`src/rtl/btn_conditioner.sv`:
```
// Push-button conditioner: two-flop synchroniser, per-channel debounce and press pulses.
// Optional auto-repeat on masked buttons when BTN_AUTOREPEAT_EN is defined.
module btn_conditioner #(
    parameter int unsigned       N_BTN           = 5,
    parameter int unsigned       DEBOUNCE_CYCLES = 50_000,
    parameter int unsigned       CNT_W           = 17,
    parameter int unsigned       REPEAT_DELAY    = 50_000_000,
    parameter int unsigned       REPEAT_RATE     = 10_000_000,
    parameter logic [N_BTN-1:0]  REPEAT_MASK     = N_BTN'(5'b01001)
) (
    input  logic             CLK100MHZ,
    input  logic             reset,
    input  logic [N_BTN-1:0] btn_raw,
    output logic [N_BTN-1:0] btn_level,
    output logic [N_BTN-1:0] btn_pulse
);

    localparam logic [CNT_W-1:0] CntMax = CNT_W'(DEBOUNCE_CYCLES - 1);

    logic [N_BTN-1:0] sync1_q, sync2_q;
    logic [N_BTN-1:0] level_q, level_d;
    logic [N_BTN-1:0] pulse_q, pulse_d;
    logic [N_BTN-1:0] rise;
    logic [CNT_W-1:0] cnt_q [N_BTN];
    logic [CNT_W-1:0] cnt_d [N_BTN];

    // Counter only runs while the synchronised input disagrees with the level.
    always_comb begin
        level_d = level_q;
        for (int i = 0; i < N_BTN; i++) begin
            cnt_d[i] = '0;
            if (sync2_q[i] != level_q[i]) begin
                if (cnt_q[i] == CntMax) begin
                    level_d[i] = sync2_q[i];
                end else begin
                    cnt_d[i] = cnt_q[i] + 1'b1;
                end
            end
        end
    end

    assign rise = level_d & ~level_q;

`ifdef BTN_AUTOREPEAT_EN
    localparam int unsigned      RptW        = 26;
    localparam logic [RptW-1:0]  RptDelayMax = RptW'(REPEAT_DELAY - 1);
    localparam logic [RptW-1:0]  RptRateMax  = RptW'(REPEAT_RATE - 1);

    logic [RptW-1:0]  rpt_cnt_q [N_BTN];
    logic [RptW-1:0]  rpt_cnt_d [N_BTN];
    logic [N_BTN-1:0] rpt_first_q, rpt_first_d;
    logic [N_BTN-1:0] rpt_fire;

    // rpt_first selects the initial delay until the first repeat has fired.
    always_comb begin
        for (int i = 0; i < N_BTN; i++) begin
            rpt_cnt_d[i]   = '0;
            rpt_first_d[i] = 1'b0;
            rpt_fire[i]    = 1'b0;
            if (REPEAT_MASK[i] && level_q[i] && level_d[i]) begin
                if ((rpt_first_q[i] && rpt_cnt_q[i] == RptDelayMax) ||
                    (!rpt_first_q[i] && rpt_cnt_q[i] == RptRateMax)) begin
                    rpt_fire[i] = 1'b1;
                end else begin
                    rpt_cnt_d[i]   = rpt_cnt_q[i] + 1'b1;
                    rpt_first_d[i] = rpt_first_q[i];
                end
            end else if (REPEAT_MASK[i] && rise[i]) begin
                rpt_first_d[i] = 1'b1;
            end
        end
    end

    always_ff @(posedge CLK100MHZ) begin
        if (reset) begin
            rpt_first_q <= '0;
            for (int i = 0; i < N_BTN; i++) rpt_cnt_q[i] <= '0;
        end else begin
            rpt_first_q <= rpt_first_d;
            for (int i = 0; i < N_BTN; i++) rpt_cnt_q[i] <= rpt_cnt_d[i];
        end
    end

    assign pulse_d = rise | rpt_fire;
`else
    logic unused_rpt_params;
    assign unused_rpt_params = ^{REPEAT_DELAY, REPEAT_RATE, REPEAT_MASK};
    assign pulse_d = rise;
`endif

    always_ff @(posedge CLK100MHZ) begin
        if (reset) begin
            sync1_q <= '0;
            sync2_q <= '0;
            level_q <= '0;
            pulse_q <= '0;
            for (int i = 0; i < N_BTN; i++) cnt_q[i] <= '0;
        end else begin
            sync1_q <= btn_raw;
            sync2_q <= sync1_q;
            level_q <= level_d;
            pulse_q <= pulse_d;
            for (int i = 0; i < N_BTN; i++) cnt_q[i] <= cnt_d[i];
        end
    end

    assign btn_level = level_q;
    assign btn_pulse = pulse_q;

endmodule

```
`config.mk`:
```
export PLATFORM = ihp-sg13g2
export DESIGN_NAME = btn_conditioner
export DESIGN_NICKNAME = d
export VERILOG_FILES = /design/src/rtl/btn_conditioner.sv
export SDC_FILE = /design/constraint.sdc
export NUM_CORES = 1
export LEC_CHECK = 0
export BUFFER_PORTS_ARGS = -buffer_cell sg13g2_buf_2
export CORE_ASPECT_RATIO = 1.2
export CORE_MARGIN = 20
export CORE_UTILIZATION = 50
export DETAILED_ROUTE_END_ITERATION = 8
export GPL_TIMING_DRIVEN = 0
export PLACE_DENSITY = 0.7
export REMOVE_ABC_BUFFERS = 1
export SLEW_MARGIN = 10
export SYNTH_ARGS = -nofsm -noshare
export SYNTH_HDL_FRONTEND = slang
export SYNTH_SLANG_ARGS = --single-unit
```
`constraint.sdc`:
```
create_clock -name CLK100MHZ -period 1.7 [get_ports CLK100MHZ]
set_clock_uncertainty 0.2 [all_clocks]
set_input_delay 0.34 -clock CLK100MHZ [delete_from_list [all_inputs] [get_ports CLK100MHZ]]
set_output_delay 0.34 -clock CLK100MHZ [all_outputs]
set_load 0.02 [all_outputs]
```
Yosys cells after proc, flatten, opt, wreduce, memory -nomap -nowiden
Memory sizes are Yosys's and may differ from the RTL's. Index checks and enable logic that the tools add are counted.

Add/subtract/negate cells: 5. Eq/ne operators: 10. Mux-type cells: 28. Bitwise logic cells: 7.

Operator list (count): 17-bit 2-to-1 mux (15); 17-bit by 1-bit adder with 17-bit output (second input constant) (5); 17-bit by 16-bit equality test with 1-bit output (second input constant) (5); 1-bit 2-to-1 mux (13); 5-bit AND (1); 1-bit != test (5); 5-bit inverter (1); 1-bit OR (5).

Bits in registers: 20. RAM bits: 85. Input bits: 7. Output and inout bits: 10. Word-level logic and storage cells: 55. Memories kept: 1.

Memory list: cnt_q (words 5, bits a word 17, read ports 5, clocked after Yosys merged registers in 0, wr ports 5, line 24) `logic [CNT_W-1:0] cnt_q [N_BTN];`.

Longest topological paths before layout
An unclocked memory read counts as a cell.

Depth in word-level cells: 5. Depth in mapped cells: 7. Gate-level depth less buffers: 4.

Least setup slack after synthesis
No wires, ideal clock.

Path type: register to register. Start: mem cnt_q[3][0] (netlist: cnt_q[0][51]). End: mem cnt_q[3][13] (netlist: cnt_q[0][64]). Library setup time: 120 ps. Arrival time: 1085 ps. Required time: 1380 ps. Path slack: 295 ps. Cell stages (with the launch flop): 8. Buffers on the path: 3. Period minus slack after synthesis: 1405 ps. Cells stage by stage: dfrbpq_1 > buf_8 > and4_1 > buf_8 > nand4_1 > o21ai_1 > buf_8 > nor2_2.

RTL lines (line): from (decl) (24).

==> key figures <==
Outcome
  • Failing checks: fanout limit
  • Status: finished with violations

Hold path
  • Hold worst-path end: sync2_q[4]$_SDFF_PP0_
  • HP Class: flop to flop
  • Worst hold path stage count: 1
  • Worst hold start: sync1_q[4]$_SDFF_PP0_

Layout
  • Post-Route Utilization: 59.8%
  • Final std cells w/o fill: between 600 and 700
  • Syn-to-layout area delta: 16.3%
  • Design Area, Final: roughly 11,000 um^2
  • Nets: 671
  • Share of cells above drive strength 1: 6.88%
  • ANT cells: 0

Setup path
  • R2r startpoint: cnt_q[0][51]$_SDFF_PP0_
  • Worst Path Arrival: 1520 ps
  • R2R Setup Slk: 150 ps
  • Worst Setup End Kind: flop
  • Slowest CP cell: dfrbpq_1
  • WP data required: 1670 ps
  • Reg2reg path depth: 5
  • Worst R2R End: cnt_q[0][55]$_SDFF_PP0_
  • Bufs and invs on worst path: 1
  • CP peak stage delay: 240 ps
  • Critical path launch point type: flop
  • Crit Path Class: flop to flop
  • Critical-path cell list: and4_1, nand4_1, o21ai_1, buf_1, nor2_1
  • Critical Path Fanout Max: 8
  • Crit-path leading delay family: simple AND/OR/NAND/NOR gates

Synth
  • Largest cells by area after synthesis: dfrbpq_1 (54%), xnor2_1 (7.8%), nor2_1 (5.9%), nor4_1 (4.5%), xor2_1 (3.7%)
  • Dominant cell type by area after synthesis: dfrbpq_1
  • Avg Inst Size Synth: 17.8 um^2
  • Post-synthesis instance area: 9530 um^2
  • Most instantiated library cell after synthesis: dfrbpq_1
  • Distinct cells, synth: 29
  • Top-area cell type share of the netlist area: between 50% and 60%
  • Post-synthesis sequential area ratio: about 54%
  • Post-Syn Instances: 536
  • Synthesized flop and latch total: around 110
  • YS warnings: 2
  • Main synth FF type: dfrbpq_1
  • Post-synth top cells: dfrbpq_1 (105), nor2_1 (77), xnor2_1 (51)

Floorplanning
  • Starting Density: 51.4%
  • Die area: 31,700 um^2
  • Core Area: 18,500 um^2
  • Tap Count: 0
  • Row count: 39
  • Die H: 191 um
  • Chip width: 166 um
  • # IOs: 17

CTS
  • Clock Path Buffers: 2
  • Clk pin slew, worst setup/hold paths: 30 ps
  • Setup repair bufs after CTS: 0
  • Cts hold-fix bufs: 5
  • CTS resizes: 0
  • CTS tree: built
  • Clock sinks: 105
  • Skew-Pair Late Insertion Delay: approximately 300 ps
  • CTS Root Cell: buf_8
  • Cts bufs inserted: 17
  • H-tree depth: 4

STA
  • Unrepaired setup endpoints after global routing: no
  • Rel. slew slack: 86.7%
  • Final setup margin: between 100 and 150 ps
  • Fin crit period: 1550 ps
  • Post-route setup TNS: 0 ps
  • Final slew viol count: 0
  • Setup violators final: 0
  • Final Hold Viols: 0
  • Max-fanout violation count: 1
  • Period utilisation layout: ~91%
  • Maximum clock frequency: approximately 640 MHz
  • Worst Max-Slew Pin Slew: 333 ps

Power and ir drop
  • Pwr/cell area: 501 nW/um^2
  • Leakage: 520 nW
  • VDD IR max: 6.06 mV

Drt
  • Final wirelength: 12,200 um
  • WL Metal2: just over 7000 um
  • Metal4 layer wire length in the routed design: 111 um
  • Drt wl/cell: 18.2 um
  • TritonRoute pass-1 iters: 4
  • Mean number of vias per cell: 5.43
  • Via count: 3,630
  • Routed Antenna Nets: 0
  • Iteration-0 DRC Markers: 284
  • WL Metal3: 4810 um
  • DRC: 0

Place
  • Port buffer count: 16
  • Post-DP HPWL: 9150 um
  • Placed Cells incl. Taps: between 600 and 700
  • DP Worst Slack: ~87 ps
  • Post-placement cell area: 10,200 um^2
  • Placer Congestion: 0.475

Global routing
  • GRT Overall Usage: around 5.5%
  • Largest net degree at the start of global routing: 17
  • Grt ovf: 0
  • Global-route wire length before repair: 20,900 um
  • Initial antenna violation count: 0
  • Vias in the first global route: approximately 3,600

Job
  • Number of max-cap violations: 0
-- final cells by class --
cell class,instances,area [um^2]
Clock inverter,7,38.1
Inverter,16,87.1
Clock buffer,17,749
Timing Repair Buffer,43,386
Fill cell,950,7460
Tie cell,105,762
Sequential cell,105,5140
Multi-Input combinational cell,376,3910
-- through the flow --
stage,total power [mW],hold WS [ps]
after floorplan,3.44,43.2
after global placement,3.45,47.5
after detailed placement,3.46,48.3
after CTS,5.61,56.0
after global routing,5.71,59.7
final,5.56,56.4
-- registers in the layout, indices dropped and copies added, names as in the netlist --
name and cells:
btn_level 5, sync1_q 5, sync2_q 5, cnt_q 85
btn_pulse 5
-- cell families after synthesis --
kind of cell	after synthesis	synth area share, %
AND/OR/NAND/NOR	276	27.0
flip-flops	105	54.0
XOR/XNOR	75	11.4
buffers and inverters	54	4.84
AO/OA/AOI/OAI	22	2.10
multiplexers	3	0.571
other	1	0.0762
-- placed cells by master, fill, tap and decap left out, types with 4 or more instances in the layout --
master / count
nand4_1: 26
nor2_2: 10
o21ai_1: 14
a21oi_1: 8
xnor2_1: 51
nor2_1: 77
dfrbpq_1: 105
inv_1: 23
nand3_1: 17
nand2_1: 30
and2_1: 5
buf_2: 16
tiehi: 105
buf_1: 22
nand3b_1: 4
xor2_1: 24
buf_16: 16
dlygate4sd3_1: 5
and4_1: 7
nor2b_1: 20
nor4_1: 39
nand2b_1: 12
and3_1: 4
nor3_1: 14
-- power by group --
| group | total [mW] | switching, mW | internal (mW) |
|---|---|---|---|
| Clock | 2.12 | 0.695 | 1.42 |
| Combinational | 0.0762 | 0.0493 | 0.0269 |
| Sequential | 3.36 | 0.00615 | 3.36 |
-- metal layers --
metal / GRT usage (%) / vias to the layer above / part of all wire [%]
Metal2: 15.2 / 1543 / 60
Metal3: 7.98 / 34 / 40
Metal1: - / 2053 / -
Metal4: 0 / 0 / 0.91
Metal5: 0 / - / 0
-- how the worst max path moves through the flow --
stage,end,cells past startpoint,start,slack [ps]
global route,cnt_q[0][56]$_SDFF_PP0_,5,cnt_q[0][62]$_SDFF_PP0_,40
detailed placement,cnt_q[0][79]$_SDFF_PP0_,7,reset,90
finish,cnt_q[0][55]$_SDFF_PP0_,5,cnt_q[0][51]$_SDFF_PP0_,150
global placement,cnt_q[0][55]$_SDFF_PP0_,4,cnt_q[0][51]$_SDFF_PP0_,-220
CTS,cnt_q[0][55]$_SDFF_PP0_,5,cnt_q[0][51]$_SDFF_PP0_,140
floorplan,cnt_q[0][55]$_SDFF_PP0_,4,cnt_q[0][51]$_SDFF_PP0_,50
Power figures use the tool's default switching activity.
